<file path="src/rtl/pipeline_pkg.sv">
// ============================================================================
// pipeline_pkg : shared register-index sizing and shadow-slot record
// Rev 1.0      : initial release
// ============================================================================
`default_nettype none

package pipeline_pkg;

    localparam int NREGS     = 16;
    localparam int REG_IDX_W = $clog2(NREGS);

    typedef struct packed {
        logic                 valid;
        logic                 wb_en;
        logic                 mem_read;
        logic [REG_IDX_W-1:0] dest;
    } slot_t;

    localparam slot_t BUBBLE = '0;

endpackage

`default_nettype wire

</file>
<file path="src/rtl/reg_busy_counter.sv">
// ============================================================================
// reg_busy_counter : 2-bit pending-write counter for one register (0..2)
// Rev 1.0          : initial release
// ============================================================================
`default_nettype none

module reg_busy_counter (
    input  logic       clk,
    input  logic       rst,
    input  logic       inc,
    input  logic       dec,
    output logic [1:0] busy
);

    logic [1:0] busy_q;
    logic [1:0] busy_d;

    // Simultaneous inc and dec cancel; otherwise clamp to the legal 0..2 range.
    always_comb begin
        busy_d = busy_q;
        if (inc && !dec && busy_q != 2'd2) begin
            busy_d = busy_q + 2'd1;
        end else if (dec && !inc && busy_q != 2'd0) begin
            busy_d = busy_q - 2'd1;
        end
    end

    always_ff @(posedge clk) begin
        if (!rst) begin
            busy_q <= 2'd0;
        end else begin
            busy_q <= busy_d;
        end
    end

    assign busy = busy_q;

    a_no_overflow : assert property (@(posedge clk) disable iff (!rst)
        !(inc && !dec && busy_q == 2'd2));

    a_no_underflow : assert property (@(posedge clk) disable iff (!rst)
        !(dec && !inc && busy_q == 2'd0));

endmodule

`default_nettype wire

</file>
<file path="src/rtl/reg_scoreboard.sv">
// ============================================================================
// reg_scoreboard : EXE/MEM destination tracking, per-register busy counts and
//                  ID-stage stall generation (forwarding / non-forwarding)
// Rev 1.0        : initial release
// ============================================================================
`default_nettype none

module reg_scoreboard
    import pipeline_pkg::*;
#(
    parameter int NREGS = 16,
    parameter int CNT_W = 16
) (
    input  logic                 clk,
    input  logic                 rst,
    input  logic                 issue_valid,
    input  logic                 issue_wb_en,
    input  logic                 issue_mem_read,
    input  logic [REG_IDX_W-1:0] issue_dest,
    input  logic [REG_IDX_W-1:0] src1,
    input  logic [REG_IDX_W-1:0] src2,
    input  logic                 two_src,
    input  logic                 forward_en,
    input  logic                 freeze,
    input  logic                 flush,
    output logic                 hazard,
    output logic [REG_IDX_W-1:0] exe_dest,
    output logic [REG_IDX_W-1:0] mem_dest,
    output logic                 exe_wb_en,
    output logic                 mem_wb_en,
    output logic                 exe_mem_read,
    output logic [NREGS-1:0]     busy_mask,
    output logic [CNT_W-1:0]     stall_count
);

    slot_t            exe_q;
    slot_t            exe_d;
    slot_t            mem_q;
    logic [CNT_W-1:0] stall_q;
    logic [CNT_W-1:0] stall_d;

    logic             w_haz_nofwd;
    logic             w_haz_fwd;
    logic             w_accept;
    logic [NREGS-1:0] w_inc;
    logic [NREGS-1:0] w_dec;
    logic [1:0]       w_busy [NREGS];

    assign w_haz_nofwd = busy_mask[src1] | (two_src & busy_mask[src2]);

    // With forwarding only a load still in EXE cannot supply its result in time.
    assign w_haz_fwd   = exe_q.valid & exe_q.mem_read & exe_q.wb_en &
                         ((src1 == exe_q.dest) | (two_src & (src2 == exe_q.dest)));

    assign hazard   = issue_valid & (forward_en ? w_haz_fwd : w_haz_nofwd);
    assign w_accept = issue_valid & ~hazard & ~flush;

    always_comb begin
        exe_d = BUBBLE;
        if (w_accept) begin
            exe_d.valid    = 1'b1;
            exe_d.wb_en    = issue_wb_en;
            exe_d.mem_read = issue_mem_read;
            exe_d.dest     = issue_dest;
        end
    end

    always_comb begin
        stall_d = stall_q;
        if (hazard && stall_q != {CNT_W{1'b1}}) begin
            stall_d = stall_q + CNT_W'(1);
        end
    end

    always_ff @(posedge clk) begin
        if (!rst) begin
            exe_q   <= BUBBLE;
            mem_q   <= BUBBLE;
            stall_q <= '0;
        end else if (!freeze) begin
            exe_q   <= exe_d;
            mem_q   <= exe_q;
            stall_q <= stall_d;
        end
    end

    for (genvar i = 0; i < NREGS; i++) begin : g_busy
        localparam logic [REG_IDX_W-1:0] c_IDX = REG_IDX_W'(i);

        assign w_inc[i] = ~freeze & w_accept & issue_wb_en & (issue_dest == c_IDX);
        assign w_dec[i] = ~freeze & mem_q.valid & mem_q.wb_en & (mem_q.dest == c_IDX);

        reg_busy_counter u_cnt (
            .clk  (clk),
            .rst  (rst),
            .inc  (w_inc[i]),
            .dec  (w_dec[i]),
            .busy (w_busy[i])
        );

        assign busy_mask[i] = (w_busy[i] != 2'd0);
    end

    assign exe_dest     = exe_q.dest;
    assign mem_dest     = mem_q.dest;
    assign exe_wb_en    = exe_q.valid & exe_q.wb_en;
    assign mem_wb_en    = mem_q.valid & mem_q.wb_en;
    assign exe_mem_read = exe_q.mem_read;
    assign stall_count  = stall_q;

endmodule

`default_nettype wire

</file>
<file path="config.mk">
export PLATFORM = ihp-sg13g2
export DESIGN_NAME = reg_scoreboard
export DESIGN_NICKNAME = d
export VERILOG_FILES = /design/src/rtl/pipeline_pkg.sv /design/src/rtl/reg_busy_counter.sv /design/src/rtl/reg_scoreboard.sv
export SDC_FILE = /design/constraint.sdc
export NUM_CORES = 1
export LEC_CHECK = 0
export BUFFER_PORTS_ARGS = -buffer_cell sg13g2_buf_2
export CAP_MARGIN = 25
export CORE_MARGIN = 18
export CORE_UTILIZATION = 50
export DETAILED_ROUTE_END_ITERATION = 8
export PLACE_DENSITY_LB_ADDON = 0.15
export REMOVE_ABC_BUFFERS = 1
export SLEW_MARGIN = 20
export SYNTH_ARGS = -nofsm -noshare
export SYNTH_HDL_FRONTEND = slang
export SYNTH_SLANG_ARGS = --single-unit
</file>
<file path="constraint.sdc">
create_clock -name clk -period 3.1 [get_ports clk]
set_input_delay 0.31 -clock clk [delete_from_list [all_inputs] [get_ports clk]]
set_output_delay 0.31 -clock clk [all_outputs]
set_load 0.005 [all_outputs]
</file>
<file path="ihp-sg13g2_excerpts/config.mk">
# Excerpt of ihp-sg13g2/config.mk
# A value set with ?= is a default, which the design's own settings replace.
export DONT_USE_CELLS += \
sg13g2_lgcp_1 \
sg13g2_sighold \
sg13g2_slgcp_1 \
sg13g2_dfrbp_2
export CORE_MARGIN ?= 17.5
export PLACE_DENSITY ?= 0.65
export MIN_ROUTING_LAYER    ?= Metal2
export MAX_ROUTING_LAYER    ?= Metal5
</file>
<file path="ihp-sg13g2_excerpts/tech.lef">
# Excerpt of ihp-sg13g2/lef/sg13g2_tech.lef
LAYER Metal1
  TYPE ROUTING ;
  DIRECTION HORIZONTAL ;
  PITCH 0.42 ;
  WIDTH 0.16 ;
END Metal1
LAYER Metal2
  TYPE ROUTING ;
  DIRECTION VERTICAL ;
  PITCH 0.48 ;
  WIDTH 0.20 ;
END Metal2
LAYER Metal3
  TYPE ROUTING ;
  DIRECTION HORIZONTAL ;
  PITCH 0.42 ;
  WIDTH 0.20 ;
END Metal3
LAYER Metal4
  TYPE ROUTING ;
  DIRECTION VERTICAL ;
  PITCH 0.48 ;
  WIDTH 0.20 ;
END Metal4
LAYER Metal5
  TYPE ROUTING ;
  DIRECTION HORIZONTAL ;
  PITCH 0.42 ;
  WIDTH 0.20 ;
END Metal5
# Excerpt of ihp-sg13g2/lef/sg13g2_stdcell.lef
SITE CoreSite
  CLASS CORE ;
  SIZE 0.48 BY 3.78 ;
END CoreSite
</file>
<file path="ihp-sg13g2_excerpts/setRC.tcl">
# Excerpt of ihp-sg13g2/setRC.tcl
# kohm/um and pF/um, for estimates until the routed wires are extracted.
set_layer_rc -layer Metal2 -resistance 2.53519E-03 -capacitance 1.69121E-04
set_layer_rc -layer Metal3 -resistance 1.54329E-03 -capacitance 1.82832E-04
set_layer_rc -layer Metal4 -resistance 6.31424E-04 -capacitance 1.66454E-04
set_layer_rc -layer Metal5 -resistance 6.84051E-04 -capacitance 8.57431E-05
set_wire_rc -signal -resistance 2.07259E-03 -capacitance 1.73072E-04
set_wire_rc -clock -resistance 2.48603E-03 -capacitance 1.44812E-04
</file>
<file path="ihp-sg13g2_excerpts/cells.lib">
/* An excerpt, not the whole library; the values are those that the flow read. Cells: for some kinds
   of gate, the type with the most instances after synthesis (run 1). It also covers part of the
   worst setup path after layout (run 1). Delay tables are given for some arcs of that path, cut to
   the rows and columns near its slews and loads. Further tables are examples, with their first few
   index points only. Everything else is left out. */
/* ihp-sg13g2/lib/sg13g2_stdcell_typ_1p20V_25C.lib */
library (sg13g2_stdcell_typ_1p20V_25C) {
  delay_model : table_lookup;
  capacitive_load_unit (1,pf);
  leakage_power_unit : "1pW";
  time_unit : "1ns";
  voltage_unit : "1V";
  nom_temperature : 25;
  nom_voltage : 1.2;
  operating_conditions (sg13g2_stdcell_typ_1p20V_25C) {
    process : 1;
    temperature : 25;
    voltage : 1.2;
  }
  lu_table_template (TIMING_DELAY_7x7ds1) {
    variable_1 : input_net_transition;
    variable_2 : total_output_net_capacitance;
  }
  power_lut_template (passive_POWER_7x1ds1) {
    variable_1 : input_transition_time;
  }
  cell (sg13g2_a21oi_1) {
    area : 9.072;
    cell_leakage_power : 114.477;
    pin (Y) {
      direction : "output";
      function : "!((A1*A2)+B1)";
      max_capacitance : 0.3;
    }
    pin (A1) {
      direction : "input";
      capacitance : 0.00301392;
      rise_capacitance : 0.00298592;
      fall_capacitance : 0.00304192;
    }
    pin (A2) {
      direction : "input";
      capacitance : 0.00304949;
      rise_capacitance : 0.00309582;
      fall_capacitance : 0.00300316;
    }
    pin (B1) {
      direction : "input";
      capacitance : 0.00287829;
      rise_capacitance : 0.0029488;
      fall_capacitance : 0.00280779;
    }
  }
  cell (sg13g2_and4_1) {
    area : 14.5152;
    pin (X) {
      direction : "output";
      function : "(A*B*C*D)";
      max_capacitance : 0.3;
      timing () {
        related_pin : "B";
        timing_sense : positive_unate;
        timing_type : combinational;
        cell_rise (TIMING_DELAY_7x7ds1) {
          index_1 ("0.0966, 0.174");
          index_2 ("0.001, 0.0234, 0.039");
          values ( \
            "0.157046, 0.240545, 0.285983", \
            "0.18056, 0.26552, 0.311143" \
          );
        }
      }
    }
    pin (A) {
      direction : "input";
      capacitance : 0.00236977;
      rise_capacitance : 0.0023564;
      fall_capacitance : 0.00238314;
    }
    pin (B) {
      direction : "input";
      capacitance : 0.00249579;
      rise_capacitance : 0.00253026;
      fall_capacitance : 0.00246131;
    }
    pin (C) {
      direction : "input";
      capacitance : 0.00249119;
      rise_capacitance : 0.00253497;
      fall_capacitance : 0.00244741;
    }
    pin (D) {
      direction : "input";
      capacitance : 0.00249915;
      rise_capacitance : 0.00255237;
      fall_capacitance : 0.00244592;
    }
  }
  cell (sg13g2_dfrbpq_1) {
    area : 48.9888;
    cell_leakage_power : 510.516;
    pin (Q) {
      direction : "output";
      function : "IQ";
      max_capacitance : 0.3;
    }
    pin (CLK) {
      direction : "input";
      capacitance : 0.00276968;
      rise_capacitance : 0.00296935;
      fall_capacitance : 0.00253673;
      internal_power () {
        rise_power (passive_POWER_7x1ds1) {
          index_1 ("0.0186, 0.0966");
          values ( \
            "0.0110468, 0.0106605" \
          );
        }
      }
    }
    pin (D) {
      direction : "input";
      capacitance : 0.00141962;
      rise_capacitance : 0.00140953;
      fall_capacitance : 0.00142972;
    }
    pin (RESET_B) {
      direction : "input";
      capacitance : 0.00508666;
      rise_capacitance : 0.00509659;
      fall_capacitance : 0.00507838;
    }
    ff (IQ,IQN) {
      clear : "RESET_B'";
      clocked_on : "CLK";
      next_state : "D";
    }
  }
  cell (sg13g2_inv_1) {
    area : 5.4432;
    cell_leakage_power : 63.0032;
    pin (Y) {
      direction : "output";
      function : "!(A)";
      max_capacitance : 0.3;
    }
    pin (A) {
      direction : "input";
      capacitance : 0.00286745;
      rise_capacitance : 0.0029192;
      fall_capacitance : 0.00281571;
    }
  }
  cell (sg13g2_nand2_1) {
    area : 7.2576;
    cell_leakage_power : 81.2456;
    pin (Y) {
      direction : "output";
      function : "!(A*B)";
      max_capacitance : 0.3;
    }
    pin (A) {
      direction : "input";
      capacitance : 0.00288593;
      rise_capacitance : 0.00292764;
      fall_capacitance : 0.00284422;
    }
    pin (B) {
      direction : "input";
      capacitance : 0.00297812;
      rise_capacitance : 0.00309603;
      fall_capacitance : 0.0028602;
    }
  }
  cell (sg13g2_nand3_1) {
    area : 9.072;
    pin (Y) {
      direction : "output";
      function : "!(A*B*C)";
      max_capacitance : 0.3;
      timing () {
        related_pin : "C";
        timing_sense : negative_unate;
        timing_type : combinational;
        cell_fall (TIMING_DELAY_7x7ds1) {
          index_1 ("0.0966, 0.174");
          index_2 ("0.001, 0.0234, 0.039, 0.0648");
          values ( \
            "0.0828929, 0.223763, 0.317191, 0.471129", \
            "0.099889, 0.250183, 0.344842, 0.499122" \
          );
        }
      }
    }
    pin (A) {
      direction : "input";
      capacitance : 0.00287977;
      rise_capacitance : 0.00291574;
      fall_capacitance : 0.0028438;
    }
    pin (B) {
      direction : "input";
      capacitance : 0.00300949;
      rise_capacitance : 0.00311491;
      fall_capacitance : 0.00290407;
    }
    pin (C) {
      direction : "input";
      capacitance : 0.00297917;
      rise_capacitance : 0.00310025;
      fall_capacitance : 0.00285809;
    }
  }
  cell (sg13g2_nor2_1) {
    area : 7.2576;
    cell_leakage_power : 82.9235;
    pin (Y) {
      direction : "output";
      function : "!(A+B)";
      max_capacitance : 0.3;
    }
    pin (A) {
      direction : "input";
      capacitance : 0.00304068;
      rise_capacitance : 0.00301218;
      fall_capacitance : 0.00306918;
    }
    pin (B) {
      direction : "input";
      capacitance : 0.00291906;
      rise_capacitance : 0.00299277;
      fall_capacitance : 0.00284534;
    }
  }
  cell (sg13g2_nor3_1) {
    area : 9.072;
    pin (Y) {
      direction : "output";
      function : "!(A+B+C)";
      max_capacitance : 0.3;
      timing () {
        related_pin : "B";
        timing_sense : negative_unate;
        timing_type : combinational;
        cell_rise (TIMING_DELAY_7x7ds1) {
          index_1 ("0.174, 0.3294");
          index_2 ("0.001, 0.0234, 0.039");
          values ( \
            "0.112423, 0.325133, 0.462346", \
            "0.133441, 0.375226, 0.51581" \
          );
        }
      }
    }
    pin (A) {
      direction : "input";
      capacitance : 0.00301098;
      rise_capacitance : 0.00297013;
      fall_capacitance : 0.00305182;
    }
    pin (B) {
      direction : "input";
      capacitance : 0.00302226;
      rise_capacitance : 0.00301265;
      fall_capacitance : 0.00303188;
    }
    pin (C) {
      direction : "input";
      capacitance : 0.00289876;
      rise_capacitance : 0.00297618;
      fall_capacitance : 0.00282134;
    }
  }
  cell (sg13g2_or4_1) {
    area : 14.5152;
    pin (X) {
      direction : "output";
      function : "(A+B+C+D)";
      max_capacitance : 0.3;
      timing () {
        related_pin : "D";
        timing_sense : positive_unate;
        timing_type : combinational;
        cell_rise (TIMING_DELAY_7x7ds1) {
          index_1 ("0.0966, 0.174");
          index_2 ("0.0234, 0.039");
          values ( \
            "0.161884, 0.205527", \
            "0.186683, 0.230225" \
          );
        }
      }
    }
    pin (A) {
      direction : "input";
      capacitance : 0.00258785;
      rise_capacitance : 0.00260102;
      fall_capacitance : 0.00257468;
    }
    pin (B) {
      direction : "input";
      capacitance : 0.00249715;
      rise_capacitance : 0.00253225;
      fall_capacitance : 0.00246206;
    }
    pin (C) {
      direction : "input";
      capacitance : 0.00246439;
      rise_capacitance : 0.00251537;
      fall_capacitance : 0.00241342;
    }
    pin (D) {
      direction : "input";
      capacitance : 0.00238229;
      rise_capacitance : 0.00248657;
      fall_capacitance : 0.00227801;
    }
  }
}
</file>
=== Word-level counts from Yosys, hierarchy flattened ===
Index checks and enable logic that the tools add are counted.

* Bits in registers: 61
* Bits of input ports: 21
* Output and inout port bits: 44
* Word-level logic and storage cells: 329

* Add/sub/neg operators: 33
* Order comparisons: 2
* Equal/unequal tests: 49
* Mux-type cells: 38
* Bitwise logic cells: 51
* Reductions and logical operators: 132

{| class="wikitable"
|+ Operators by type and width
! kind !! count
|-
| $logic_and 1x1->1 || 65
|-
| $eq 4x4->1 const B || 16
|-
| $mux 2 || 32
|-
| $reduce_bool 2->1 || 32
|-
| $and 1x1->1 || 46
|-
| $add 2x1->2 const B || 16
|-
| $eq 4x3->1 const B || 8
|-
| $logic_not 1->1 || 32
|-
| $ne 2x2->1 const B || 16
|-
| $sub 2x1->2 const B || 16
|-
| $add 16x1->16 const B || 1
|-
| $eq 4x2->1 const B || 4
|-
| $ne 16x16->1 const B || 1
|-
| $lt 4x5->1 const B || 2
|-
| $bmux 1 s4 || 2
|-
| $eq 4x1->1 const B || 2
|-
| $eq 4x4->1 || 2
|-
| $logic_not 4->1 || 2
|-
| $mux 7 || 1
|-
| $mux 1 || 3
|-
| $not 1->1 || 3
|-
| $or 1x1->1 || 2
|-
| $reduce_and 2->1 || 1
|}

=== Depth between registers and ports, before layout ===
Gate-level depths: netlist (run 1).

* Depth in word-level cells: 18
* Mapped depth: 13
* Mapped depth without buffers: 9

=== Cells and area by module ===
Synthesis (run 1) repeated with hierarchy kept, for this count alone.

* Cell total of the unflattened synthesis: 547
* Area, all modules: 8055.9 µm²

{| class="wikitable"
|+ By module, submodules not included
! module !! times used !! cells each !! area each (µm²) !! seq. area each (µm²)
|-
| reg_scoreboard || 1 || 291 || 4049.7 || 1420.7
|-
| reg_busy_counter || 16 || 16 || 250.4 || 98.0
|}

=== Worst setup path before layout (run 1) ===
OpenSTA, ideal clock, no wires.

* Kind: input to register
* Start: input port src2[0]
* End: register stall_q[9], in the netlist stall_count[9]
* Setup time: 0.122 ns
* Arrival time: 1.589 ns
* Required time: 2.978 ns
* Path slack: 1.389 ns
* Cell stages on the path: 11
* Buffers on the path: 4
* Cell sequence: buf_8 > buf_8 > mux2_1 > mux4_1 > a22oi_1 > and3_1 > buf_2 > or4_1 > buf_4 > nor4_1 > mux2_1

* Word-level cells in the longest chain between the ends: 8
* Elaborated cells on any way between the ends: 12
* Classes of those cells: eq/ne: 1; mux: 3; bitwise: 6; reduce/logical: 2

{| class="wikitable"
|+ RTL lines
! element !! line !! source
|-
| start, declared || reg_scoreboard.sv:21 || <nowiki>input logic [REG_IDX_W-1:0] src2,</nowiki>
|-
| $bmux 1 s4 / $eq 4x4->1 (equally long branches) || reg_scoreboard.sv:49, reg_scoreboard.sv:53 ||
|-
| $mux 1 (implied by the code) / $and 1x1->1 (equally long branches) || reg_scoreboard.sv:49, reg_scoreboard.sv:53 ||
|-
| $and 1x1->1 / $or 1x1->1 (equally long branches) || reg_scoreboard.sv:49, reg_scoreboard.sv:53 ||
|-
| $or 1x1->1 / $and 1x1->1 (equally long branches) || reg_scoreboard.sv:49, reg_scoreboard.sv:52 ||
|-
| $mux 1 * || reg_scoreboard.sv:55 || <nowiki>assign hazard = issue_valid & (forward_en ? w_haz_fwd : w_haz_nofwd);</nowiki>
|-
| $and 1x1->1 * || reg_scoreboard.sv:55 ||
|-
| $logic_and 1x1->1 * || reg_scoreboard.sv:70 || <nowiki>if (hazard && stall_q != {CNT_W{1'b1}}) begin</nowiki>
|-
| $reduce_and 2->1 (no source line) * || -- ||
|-
| end signal, assigned || reg_scoreboard.sv:83 || <nowiki>stall_q <= stall_d;</nowiki>
|-
| end, declared || reg_scoreboard.sv:39 || <nowiki>logic [CNT_W-1:0] stall_q;</nowiki>
|}

Mark *: on every way between the ends. The rest lies on a longest branch, timed or not. The select of a mux whose other input is x is not followed.
A chain may end at the register's enable or synchronous reset.

=== Final worst setup path (run 1) ===
* Start: register stall_q[1], in the netlist stall_count[1]
* End: register stall_q[1], in the netlist stall_count[1]

* Word-level cells in the longest chain between the ends: 3
* Elaborated cells on any way between the ends: 4
* Classes of those cells: add/sub: 1; eq/ne: 1; reduce/logical: 2

{| class="wikitable"
|+ RTL lines
! element
|-
| parallel branches: the longest is 3 deep, another holds $add 16x1->16
|}

Parallel ways; which one is timed is not known.

=== The excerpt's cells in the synthesized netlist (run 1) ===
{| class="wikitable"
|+ Instances and area
! library cell !! count !! area of all instances (µm²)
|-
| a21oi_1 || 62 || 562.5
|-
| dfrbpq_1 || 61 || 2988.3
|-
| nand2_1 || 61 || 442.7
|-
| nor2_1 || 50 || 362.9
|-
| inv_1 || 39 || 212.3
|-
| nand3_1 || 34 || 308.4
|-
| nor3_1 || 23 || 208.7
|-
| and4_1 || 4 || 58.1
|-
| or4_1 || 4 || 58.1
|-
| other types (26) || 297 || 3514.0
|-
| all cells || 635 || 8715.9
|}

=== Worst setup path after layout (run 1), arc by arc ===
Extracted parasitics: loads include the wires, and delays are computed at the effective capacitance, not at the whole load.

* Kind: register to register
* Launch clock arrival: 0.3320 ns

{| class="wikitable"
|+ Arcs
! library cell !! timing arc !! edge in and out !! input wire delay (ns) !! input slew (ns) !! load capacitance (pF) !! cell delay (ns) !! arrival at the output (ns)
|-
| dfrbpq_1 || CLK->Q || rise->rise || 0.0000 || 0.0304 || 0.0253 || 0.2325 || 0.5645
|-
| and4_1 || B->X || rise->rise || 0.0002 || 0.1087 || 0.0207 || 0.2343 || 0.7990
|-
| nand3_1 || C->Y || rise->fall || 0.0003 || 0.1074 || 0.0277 || 0.2528 || 1.0520
|-
| nor3_2 || B->Y || fall->rise || 0.0005 || 0.2446 || 0.0141 || 0.1792 || 1.2317
|-
| nand3_1 || C->Y || rise->fall || 0.0001 || 0.1409 || 0.0201 || 0.2174 || 1.4492
|-
| nor3_1 || B->Y || fall->rise || 0.0001 || 0.1890 || 0.0073 || 0.1747 || 1.6241
|-
| or4_1 || D->X || rise->rise || 0.0001 || 0.1402 || 0.0238 || 0.1768 || 1.8010
|-
| buf_1 || A->X || rise->rise || 0.0004 || 0.1054 || 0.0280 || 0.1643 || 1.9656
|-
| buf_1 || A->X || rise->rise || 0.0002 || 0.1201 || 0.0213 || 0.1494 || 2.1153
|-
| buf_1 || A->X || rise->rise || 0.0002 || 0.0948 || 0.0355 || 0.1820 || 2.2975
|-
| or3_1 || C->X || rise->rise || 0.0007 || 0.1504 || 0.0052 || 0.1213 || 2.4195
|-
| a21oi_1 || A2->Y || rise->fall || 0.0000 || 0.0356 || 0.0024 || 0.0561 || 2.4757
|}

* Arrival time: 2.4757 ns
* Required time: 3.3125 ns
* Path slack: 0.8368 ns

==> results of run 1 <==
[per-stage QoR]
stage          utilization, %  setup slack (ns)  area, um2
2_1_floorplan               -              1.05       8490
3_3_place_gp             55.1             0.743       9320
3_5_place_dp             55.1             0.649       9320
4_1_cts                  57.5             0.842       9730
5_1_grt                  57.5             0.574       9730
6_report                 57.5             0.837       9730
[metal layers]
metal / global-route usage (%) / up-vias / routed length (um)
Metal4: 0.389 / 0 / 1080
Metal5: 0 / - / 0
Metal1: - / 2418 / -
Metal3: 13.4 / 189 / 7910
Metal2: 24.2 / 2180 / 9710
[cells in the final DEF, fill, tap and decap left out, drive strengths merged, types with 17 or more instances in the layout]
cell	instances
nor2	50
nand2b	17
nand4	25
nand3	34
tiehi	61
dfrbpq	61
inv	42
nand2	61
mux2	24
a21oi	68
and2	19
o21ai	29
nor3	26
buf	115
[power by group through the flow]
stage / clock network [mW] / registers (mW) / logic (mW)
floorplan: 0 / 1.08 / 0.0577
global placement: 0 / 1.08 / 0.107
detailed placement: 0 / 1.08 / 0.109
CTS: 0.644 / 1.07 / 0.110
global route: 0.678 / 1.07 / 0.124
finish: 0.629 / 1.07 / 0.111
[worst paths after layout]
| kind | startpoint | end | slack (ns) | cells past startpoint |
|---|---|---|---|---|
| max | stall_count[1] | stall_count[1] | 0.84 | 11 |
| min | issue_mem_read | exe_mem_read | 0.18 | 3 |
| max reg2reg | stall_count[1] | stall_count[1] | 0.84 | 11 |
| min reg2reg | mem_q[6] | mem_q[6] | 0.30 | 2 |
[synthesized netlist by cell type (4+ instances only)]
| library cell | count | share of area [%] |
|---|---|---|
| dfrbpq_1 | 61 | 34 |
| nor4_1 | 6 | 0.75 |
| or3_1 | 9 | 1.3 |
| buf_1 | 34 | 2.8 |
| mux2_1 | 24 | 5.0 |
| buf_4 | 5 | 0.83 |
| nand3b_1 | 13 | 1.9 |
| a221oi_1 | 12 | 2.0 |
| nand2b_1 | 17 | 1.8 |
| nand3_1 | 34 | 3.5 |
| o21ai_1 | 29 | 3.0 |
| xnor2_1 | 12 | 2.0 |
| a21o_1 | 10 | 1.5 |
| a22oi_1 | 13 | 1.6 |
| and4_1 | 4 | 0.67 |
| or4_1 | 4 | 0.67 |
| a21oi_1 | 62 | 6.5 |
| nor2_1 | 50 | 4.2 |
| or2_1 | 15 | 1.6 |
| nor2b_1 | 10 | 1.0 |
| nand2_1 | 61 | 5.1 |
| a21oi_2 | 6 | 1.0 |
| buf_8 | 6 | 1.6 |
| and2_1 | 19 | 2.0 |
| nor3_1 | 23 | 2.4 |
| nand4_1 | 25 | 3.1 |
| inv_1 | 39 | 2.4 |
| buf_2 | 17 | 1.8 |
[tightest hold or removal path, cell delays in order]
cell and delay [ns]:
buf_2 0.06, a22oi_1 0.07, nor2_1 0.04
[cells by family after synthesis]
| group | share of synthesized area [%] |
|---|---|
| xor gates and xnor gates | 2.33 |
| and+or+nand+nor | 31.4 |
| AOI/OAI and AO/OA | 15.5 |
| DFF | 34.3 |
| buffers and inverters | 10.0 |
| muxes | 6.31 |
| other | 0.0833 |
[final cells by class]
type | instances | area, um2 | area share (%)
multi-input cells | 471 | 4850 | 49.8
flip-flops and latches | 61 | 2990 | 30.7
repair buffers | 98 | 827 | 8.51
tie cells | 61 | 443 | 4.55
clock buffers | 17 | 392 | 4.03
inverters | 39 | 212 | 2.18
clock inverters | 3 | 16.3 | 0.168
[flip-flops by register name, summed over array words and instances (netlist names)]
register           flops
mem_dest               4
mem_q                  2
exe_mem_read           1
g_busy.u_cnt.busy     32
exe_dest               4
stall_count           16
exe_q                  2
==> metrics, run 1 <==
status finished with violations; violated checks fanout limit; CP max stage delay ~0.25 ns; crit-path max FO 8; Site Rows 34; share of layout cells above drive strength 1 about 12%; Yosys cell types 35; CTS tree built; Reg clk slew, reported paths around 0.03 ns; number of global-route vias before repair 4,608; Worst Hold Class in -> reg; cts bufs inserted 17; # fillers 958; DRC 0; worst path bufs/invs 3; io pins 65; Static Leak around 500 nW; Max Cap Violations 0; Internal Pwr Total 1.50 mW; Avg Cell Area, Syn approximately 14 um2; CP arrival ~2.5 ns; gr usage total 9.17%; Max VDD drop roughly 3.3 mV; post-CTS sizing 0; Die Width 168 um; max-fanout violation count 1; CP max-delay cell nand3_1; drt first pass iters 5; RSZ-0062 raised after global routing no; non-filler cells, final 750; H-tree depth 4; Vias 4,787; cell mode on critical path buf_1; Fmax achieved 442 MHz; diode count 0; Worst-Skew Late Latency ~0.34 ns; largest net degree at the start of global routing 17; Buffers on Ports between 60 and 70; fin nets between 700 and 800; PwrDens ~190 nW/um2; Cells after Synth about 640; Yosys warnings 1; CTS root buffer buf_4; Fin. Hold Viols 0; Overflow after GRT 0; Tmin final around 2.3 ns; Comb pwr share 6.1%; Worst setup SP type flip-flop; crit-path cells and4_1 > nand3_1 > nor3_2 > nand3_1 > nor3_1 > or4_1 > buf_1 > buf_1 > buf_1 > or3_1 > a21oi_1; Worst-Margin Slew approximately 0.45 ns; WL final around 19,000 um; Core Box Area roughly 17,000 um2; first-pass GRT wire length about 30,000 um; fin crit share between 70 and 80%; Initial Util 51.6%; Post-Syn Area about 8700 um2; crit path kind reg -> reg; crit end category flip-flop; full die area ~28,000 um2; sum of negative setup slack 0 ns; Worst Skew 0.00598 ns; sequential share of power 59.2%; Final setup viols 0; hold_buf cts 0; Psw about 310 uW; post-CTS setup buffers 0; Worst Path Required between 3 and 4 ns; Area growth, synth to finish 11.6%; sequential area share after synthesis approximately 34%; CTS Buffer Depth 2; Rel. slew slack about four fifths; Final Max Tran Viols 0; Total Power between 1.5 and 2 mW; Tapcells 0; hold slack about 0.18 ns; DIE HEIGHT between 150 and 200 um; initial antenna violation count 0; DP HPWL 14,900 um; Final GP Congestion roughly 0.51; placed instance count between 700 and 800; post-DR wirelength/cell between 20 and 25 um; # clock sinks 61; Routed Antenna Nets 0; Sw Share between 10% and 20%; dominant synthesized flop cell dfrbpq_1; Via density between 6 and 7; clock share of power approximately a third; DRT iter0 DRCs about 270; Seq cells post-synth between 60 and 70; top cell family by delay on the critical path simple AND/OR/NAND/NOR gates
(Power assumes the default switching activity.)
==> inputs of run 2 (changes only) <==
--- a/config.mk
+++ b/config.mk
@@ -5,6 +5,7 @@
 export SDC_FILE = /design/constraint.sdc
 export NUM_CORES = 1
 export LEC_CHECK = 0
+export ABC_AREA = 1
 export BUFFER_PORTS_ARGS = -buffer_cell sg13g2_buf_2
 export CAP_MARGIN = 25
 export CORE_MARGIN = 18
==> constraint.sdc (replaced) <==
create_clock -name clk -period 2.2 [get_ports clk]
set_input_delay 0.22 -clock clk [delete_from_list [all_inputs] [get_ports clk]]
set_output_delay 0.22 -clock clk [all_outputs]
set_load 0.005 [all_outputs]
==> run 2 against run 1 <==
  * The run still ends with fanout limit unresolved
  * First-iteration DRC count is 20% higher
  * Utilization increased by 2.2 points
  * Area after synthesis decreased by 14%
==> metrics, run 2 <==
DP HPWL 12,800 um (was 14,900 um); Worst-Margin Slew 0.348 ns (was 0.454 ns); CP arrival 2.09 ns (was 2.48 ns); dominant synthesized flop cell dfrbpq_1 (unchanged); Routed Antenna Nets 0 (unchanged); top cell family by delay on the critical path simple AND/OR/NAND/NOR gates (unchanged); Overflow after GRT 0 (unchanged); Max VDD drop 5.06 mV (was 3.27 mV); share of layout cells above drive strength 1 15.3% (was 12.3%); Post-Syn Area 7530 um2 (was 8720 um2); CTS Buffer Depth 2 (unchanged); io pins 65 (unchanged); commonest cells after routing, fill and taps aside nand2_1 (138), inv_1 (77), nor2_1 (72) (was buf_2 (64), a21oi_1 (62), nand2_1 (61), dfrbpq_1 (61), tiehi (61)); hold slack 0.0799 ns (was 0.181 ns); DIE HEIGHT 159 um (was 168 um); H-tree depth 4 (unchanged); cts bufs inserted 17 (unchanged); Rel. slew slack 86.1% (was 81.9%); Vias 4,152 (was 4,787); CP max-delay cell nor3_2 (was nand3_1); commonest non-fill, non-tap cell in the layout nand2_1 (was buf_2); # fillers 847 (was 958); crit-path cells nor2_2 > nand2_1 > nand3_1 > nand2_1 > nand2_1 > nand3_1 > a21oi_2 > nand2_2 > nand2_2 > nand3_1 > nor3_2 > nand2_1 > a21oi_1 > nand2_1 > nor2b_1 (was and4_1 > nand3_1 > nor3_2 > nand3_1 > nor3_1 > or4_1 > buf_1 > buf_1 > buf_1 > or3_1 > a21oi_1); Area contributors post-synth dfrbpq_1 (40%), nand2_1 (13%), nor2_1 (6.9%), inv_1 (5.3%), a21oi_1 (5.3%) (was dfrbpq_1 (34%), a21oi_1 (6.5%), nand2_1 (5.1%), mux2_1 (5.0%), nor2_1 (4.2%)); first-pass GRT wire length 25,400 um (was 29,900 um); Avg Cell Area, Syn 12.5 um2 (was 13.7 um2); Worst-Skew Late Latency 0.34 ns (about the same); Worst Hold Class in -> reg (unchanged); gr usage total 8.79% (was 9.17%); Cells after Synth 604 (was 635); sequential area share after synthesis 39.7% (was 34.3%); Yosys warnings 1 (unchanged); crit path kind reg -> reg (unchanged); post-synth top area share 39.7% (was 34.3%); # clock sinks 61 (unchanged); CTS tree built (unchanged); Area growth, synth to finish 17.5% (was 11.6%); RSZ-0062 raised after global routing no (unchanged); Yosys cell types 30 (was 35); CTS root buffer buf_4 (unchanged); hold_buf cts 0 (unchanged); Max Cap Violations 0 (unchanged); cell mode on critical path nand2_1 (was buf_1); violated checks fanout limit (unchanged); Final GP Congestion 0.503 (was 0.505); worst path bufs/invs 0 (was 3); largest net degree at the start of global routing 17 (unchanged); PwrDens 285 nW/um2 (was 186 nW/um2); list of most frequent post-synthesis cells nand2_1 (138), inv_1 (74), nor2_1 (72) (was a21oi_1 (62), dfrbpq_1 (61), nand2_1 (61)); Site Rows 32 (was 34); Reg clk slew, reported paths 0.03 ns (about the same); drt first pass iters 5 (unchanged); most frequent cell after synthesis nand2_1 (was a21oi_1); CP max stage delay 0.28 ns (was 0.25 ns); Fmax achieved 536 MHz (was 442 MHz); post-synth top area cell dfrbpq_1 (unchanged); DRT iter0 DRCs 327 (was 273); post-CTS sizing 0 (unchanged); Fin. Hold Viols 0 (unchanged); Reg2Reg Setup Slack 0.33 ns (was 0.84 ns); Via density 5.59 (was 6.38); max-fanout violation count 1 (unchanged); Final setup viols 0 (unchanged); Tmin final 1.87 ns (was 2.26 ns); Worst Skew 0.00738 ns (was 0.00598 ns); Largest register FFs 32 (unchanged); full die area 25,200 um2 (was 28,200 um2); sum of negative setup slack 0 ns (unchanged); Static Leak 404 nW (was 488 nW); Worst setup SP type flip-flop (unchanged); number of global-route vias before repair 4,101 (was 4,608); Final Max Tran Viols 0 (unchanged); WL final 15,600 um (was 18,700 um); Seq cells post-synth 61 (unchanged); initial antenna violation count 0 (unchanged); Worst Path Required 2.42 ns (was 3.31 ns); Tapcells 0 (unchanged); DRC 0 (unchanged); Die Width 159 um (was 168 um); Buffers on Ports 64 (unchanged); fin nets 763 (was 770); post-DR wirelength/cell 21.0 um (was 24.9 um); crit-path max FO 8 (unchanged); status finished with violations (unchanged); placed instance count 723 (was 730); diode count 0 (unchanged); fin crit share 84.9% (was 73.0%); Core Box Area 14,800 um2 (was 16,900 um2); post-CTS setup buffers 0 (unchanged); non-filler cells, final 743 (was 750); Initial Util 50.9% (was 51.6%); crit end category flip-flop (unchanged)
-- run 2: cell types whose count changed after synthesis, moves of 11 or more --
cell      change
nand4_1      -18
nand3b_1     -11
a221oi_1     -12
nand2_1      +77
mux2_1       -24
nor2_1       +22
a21oi_1      -18
buf_1        -18
inv_1        +35
nor2_2       +18
or2_1        -15
and2_1       -16
buf_2        -16
-- run 2: layout make-up --
class / count / area [um2] / area share [%]
clock buffers: 17 / 392 / 4.43
clock inverters: 3 / 16.3 / 0.185
inverters: 76 / 439 / 4.96
multi-input cells: 446 / 3880 / 43.9
flip-flops and latches: 61 / 2990 / 33.8
tie cells: 61 / 443 / 5.00
repair buffers: 79 / 689 / 7.79
-- run 2: metal layers --
| layer | part of all wire (%) | global-route usage (%) | up-vias | routed length (um) |
|---|---|---|---|---|
| Metal4 | 4.9 | 0.233 | 0 | 762 |
| Metal2 | 50 | 21.8 | 1850 | 7750 |
| Metal3 | 45 | 14.1 | 134 | 7090 |
| Metal1 | - | - | 2168 | - |
| Metal5 | 0 | 0 | - | 0 |
-- run 2: path summary, 6_finish.rpt --
| check | cells after the start | endpoint | startpoint |
|---|---|---|---|
| worst min register to register | 2 | mem_q[6] | mem_q[6] |
| worst max-delay path | 15 | g_busy[5].u_cnt.busy[0] | g_busy[4].u_cnt.busy[1] |
| worst max register to register | 15 | g_busy[5].u_cnt.busy[0] | g_busy[4].u_cnt.busy[1] |
| worst min-delay path | 3 | mem_q[6] | rst |
-- run 2: worst reg2reg max path, stage by stage, from the launching register on --
cell and delay (ns):
dfrbpq_1 0.20, nor2_2 0.13, nand2_1 0.08, nand3_1 0.05, nand2_1 0.06, nand2_1 0.04, nand3_1 0.10, a21oi_2 0.10
nand2_2 0.06, nand2_2 0.06, nand3_1 0.17, nor3_2 0.28, nand2_1 0.15, a21oi_1 0.13, nand2_1 0.07, nor2b_1 0.08
-- run 2: logic make-up after synthesis --
family / after synthesis / synth area share, %
xor+xnor: 16 / 3.08
compound gates: 74 / 9.08
buf+inv: 96 / 8.72
simple gates: 356 / 39.4
other cells: 1 / 0.0963
flops: 61 / 39.7
-- run 2: power breakdown --
part / internal (mW) / switching, mW
combinational: 0.0438 / 0.0878
clock: 0.551 / 0.322
sequential: 1.51 / 0.00633
-- run 2: metrics by stage --
stage / worst slack, ns / power, mW / instance area, um2 / utilization (%)
4_1_cts: 0.345 / 2.54 / 8850 / 59.8
5_1_grt: 0.124 / 2.62 / 8850 / 59.8
6_report: 0.333 / 2.52 / 8850 / 59.8
3_5_place_dp: 0.242 / 1.66 / 8440 / 57.0
2_1_floorplan: 0.699 / 1.60 / 7750 / -
3_3_place_gp: 0.267 / 1.66 / 8440 / 57.0
==> inputs of run 3 (changes only) <==
--- a/config.mk
+++ b/config.mk
@@ -5,7 +5,7 @@
 export SDC_FILE = /design/constraint.sdc
 export NUM_CORES = 1
 export LEC_CHECK = 0
-export ABC_AREA = 1
+export ABC_AREA = 0
 export BUFFER_PORTS_ARGS = -buffer_cell sg13g2_buf_2
 export CAP_MARGIN = 25
 export CORE_MARGIN = 18
==> constraint.sdc (replaced) <==
create_clock -name clk -period 1.6 [get_ports clk]
set_input_delay 0.16 -clock clk [delete_from_list [all_inputs] [get_ports clk]]
set_output_delay 0.16 -clock clk [all_outputs]
set_load 0.005 [all_outputs]
==> run 3 against run 2 <==
  * The flow finishes with violations (fanout limit, setup timing)
  * Largest power group unchanged
  * Combinational power grew to 2.6 times the previous value
  * Highest routed layer is now Metal5
  * Routed wire length grew 38%
  * Clock skew shrank 0.0047 ns
  * Critical path type unchanged
  * Global-route usage up 1.6 points
  * Cell area up 27%
  * Sequential power up 37%
  * Cell count up 17%
==> metrics, run 3 (synthesized netlist as in run 1, its figures left out) <==
post-DR wirelength/cell 24.7 um (was 21.0 um); placed instance count 821 (was 723); finished layout cell area 11,200 um2 (was 8850 um2); DRC 0 (unchanged); Total Power 3.66 mW (was 2.52 mW); diode count 0 (unchanged); PwrDens 326 nW/um2 (was 285 nW/um2); Routed Antenna Nets 0 (unchanged); fin crit share 113% (was 84.9%); Die Width 168 um (was 159 um); final setup margin -0.208 ns (was 0.333 ns); commonest cells after routing, fill and taps aside buf_1 (122), buf_2 (78), tiehi (61) (was nand2_1 (138), inv_1 (77), nor2_1 (72)); Static Leak 407 nW (was 404 nW); H-tree depth 4 (unchanged); full die area 28,200 um2 (was 25,200 um2); number of global-route vias before repair 5,114 (was 4,101); WL final 21,500 um (was 15,600 um); hold slack 0.0140 ns (was 0.0799 ns); Final GP Congestion 0.509 (was 0.503); RSZ-0062 raised after global routing yes (was no); Core Box Area 16,900 um2 (was 14,800 um2); Area growth, synth to finish 29.0% (was 17.5%); Buffers on Ports 64 (unchanged); gr usage total 10.4% (was 8.79%); Metal4 routed WL 1710 um (was 762 um); Site Rows 34 (was 32); Max Cap Violations 0 (unchanged); DP HPWL 16,400 um (was 12,800 um); first-pass GRT wire length 33,900 um (was 25,400 um); Metal2 wire length 11,100 um (was 7750 um); Reg clk slew, reported paths 0.03 ns (about the same); Fin. Hold Viols 0 (unchanged); Worst-Margin Slew 0.363 ns (was 0.348 ns); Finished Core Util 66.5% (was 59.8%); crit path kind reg -> reg (unchanged); dpl ws -0.166 ns (was 0.242 ns); cts bufs inserted 17 (unchanged); # clock sinks 61 (unchanged); Worst-Skew Late Latency 0.34 ns (about the same); sum of negative setup slack -5.78 ns (was 0 ns); DRT iter0 DRCs 366 (was 327); status finished with violations (unchanged); io pins 65 (unchanged); fin nets 891 (was 763); Initial Util 51.6% (was 50.9%); share of layout cells above drive strength 1 20.7% (was 15.3%); Overflow after GRT 0 (unchanged); Tapcells 0 (unchanged); Tmin final 1.81 ns (was 1.87 ns); Vias 5,393 (was 4,152); crit-path max FO 7 (was 8); Max VDD drop 8.15 mV (was 5.06 mV); largest net degree at the start of global routing 17 (unchanged); Via density 6.19 (was 5.59); non-filler cells, final 871 (was 743); Largest register FFs 32 (unchanged); Worst setup SP type flip-flop (unchanged); Worst Skew 0.00268 ns (was 0.00738 ns); Fmax achieved 553 MHz (was 536 MHz); DIE HEIGHT 168 um (was 159 um); crit end category flip-flop (unchanged); Cell Area, Placed 10,100 um2 (was 8440 um2); Final setup viols 54 (was 0); Rel. slew slack 85.5% (was 86.1%); Worst Hold Class in -> reg (unchanged); drt first pass iters 4 (was 5); max-fanout violation count 1 (unchanged); CTS root buffer buf_4 (unchanged); Worst Path Required 1.82 ns (was 2.42 ns); CTS tree built (unchanged); CTS Buffer Depth 2 (unchanged); violated checks fanout limit, setup timing (was fanout limit); initial antenna violation count 0 (unchanged); commonest non-fill, non-tap cell in the layout buf_1 (was nand2_1); WL Metal3 8660 um (was 7090 um); hold_buf cts 0 (unchanged); CP arrival 2.03 ns (was 2.09 ns); Final Max Tran Viols 0 (unchanged)
[run 3: cell count changes in the layout (fill, tap and decap cells not counted), sizes merged, moves of 10 or more]
cell | before | now
nor2b | 21 | 10
inv | 79 | 42
or2 | 0 | 15
nand4 | 7 | 25
nor2 | 90 | 50
a21oi | 45 | 68
nand2 | 144 | 61
and2 | 3 | 19
a221oi | 0 | 12
a21o | 0 | 10
nand3b | 2 | 13
buf | 96 | 236
mux2 | 0 | 24
[run 3: routing by layer]
layer,GRT usage (%),vias to the layer above,share of wire (%)
Metal5,0,-,0.26
Metal4,0.680,7,7.9
Metal3,14.6,282,40
Metal2,28.2,2440,52
Metal1,-,2664,-
[run 3: repair_timing]
item                       CTS  global route
setup endpoints to repair   47            56
gates resized for setup     41            43
pin swaps                   47            46
gates cloned                 0             0
setup buffers               19            16
[run 3: layout make-up]
class | instances | area [um2]
clock buffer | 17 | 392
clock inverter | 3 | 16.3
fill | 904 | 5660
inverter | 39 | 214
multi-input combinational | 471 | 5110
sequential | 61 | 3000
tie | 61 | 443
timing repair buffer | 219 | 2070
[run 3: critical path, cell delays in order (launching register included)]
cell,delay (ns)
dfrbpq_2,0.19
or2_1,0.14
mux2_1,0.13
mux4_1,0.19
a22oi_1,0.13
buf_1,0.10
nand3_1,0.12
buf_4,0.14
buf_8,0.08
a21oi_2,0.12
buf_2,0.13
and4_1,0.16
nor4_2,0.04
[run 3: report_power, final]
part           switching (mW)  internal [mW]  total (mW)
clock                   0.480          0.759        1.24
combinational           0.186          0.158       0.345
sequential            0.00486           2.07        2.08
[run 3: final timing paths]
kind	start	end	slack (ns)	cells after the start
min	issue_mem_read	exe_mem_read	0.01	3
max reg2reg	g_busy[0].u_cnt.busy[1]	g_busy[6].u_cnt.busy[1]	-0.21	12
min reg2reg	mem_q[6]	mem_q[6]	0.30	2
max	g_busy[0].u_cnt.busy[1]	g_busy[6].u_cnt.busy[1]	-0.21	12
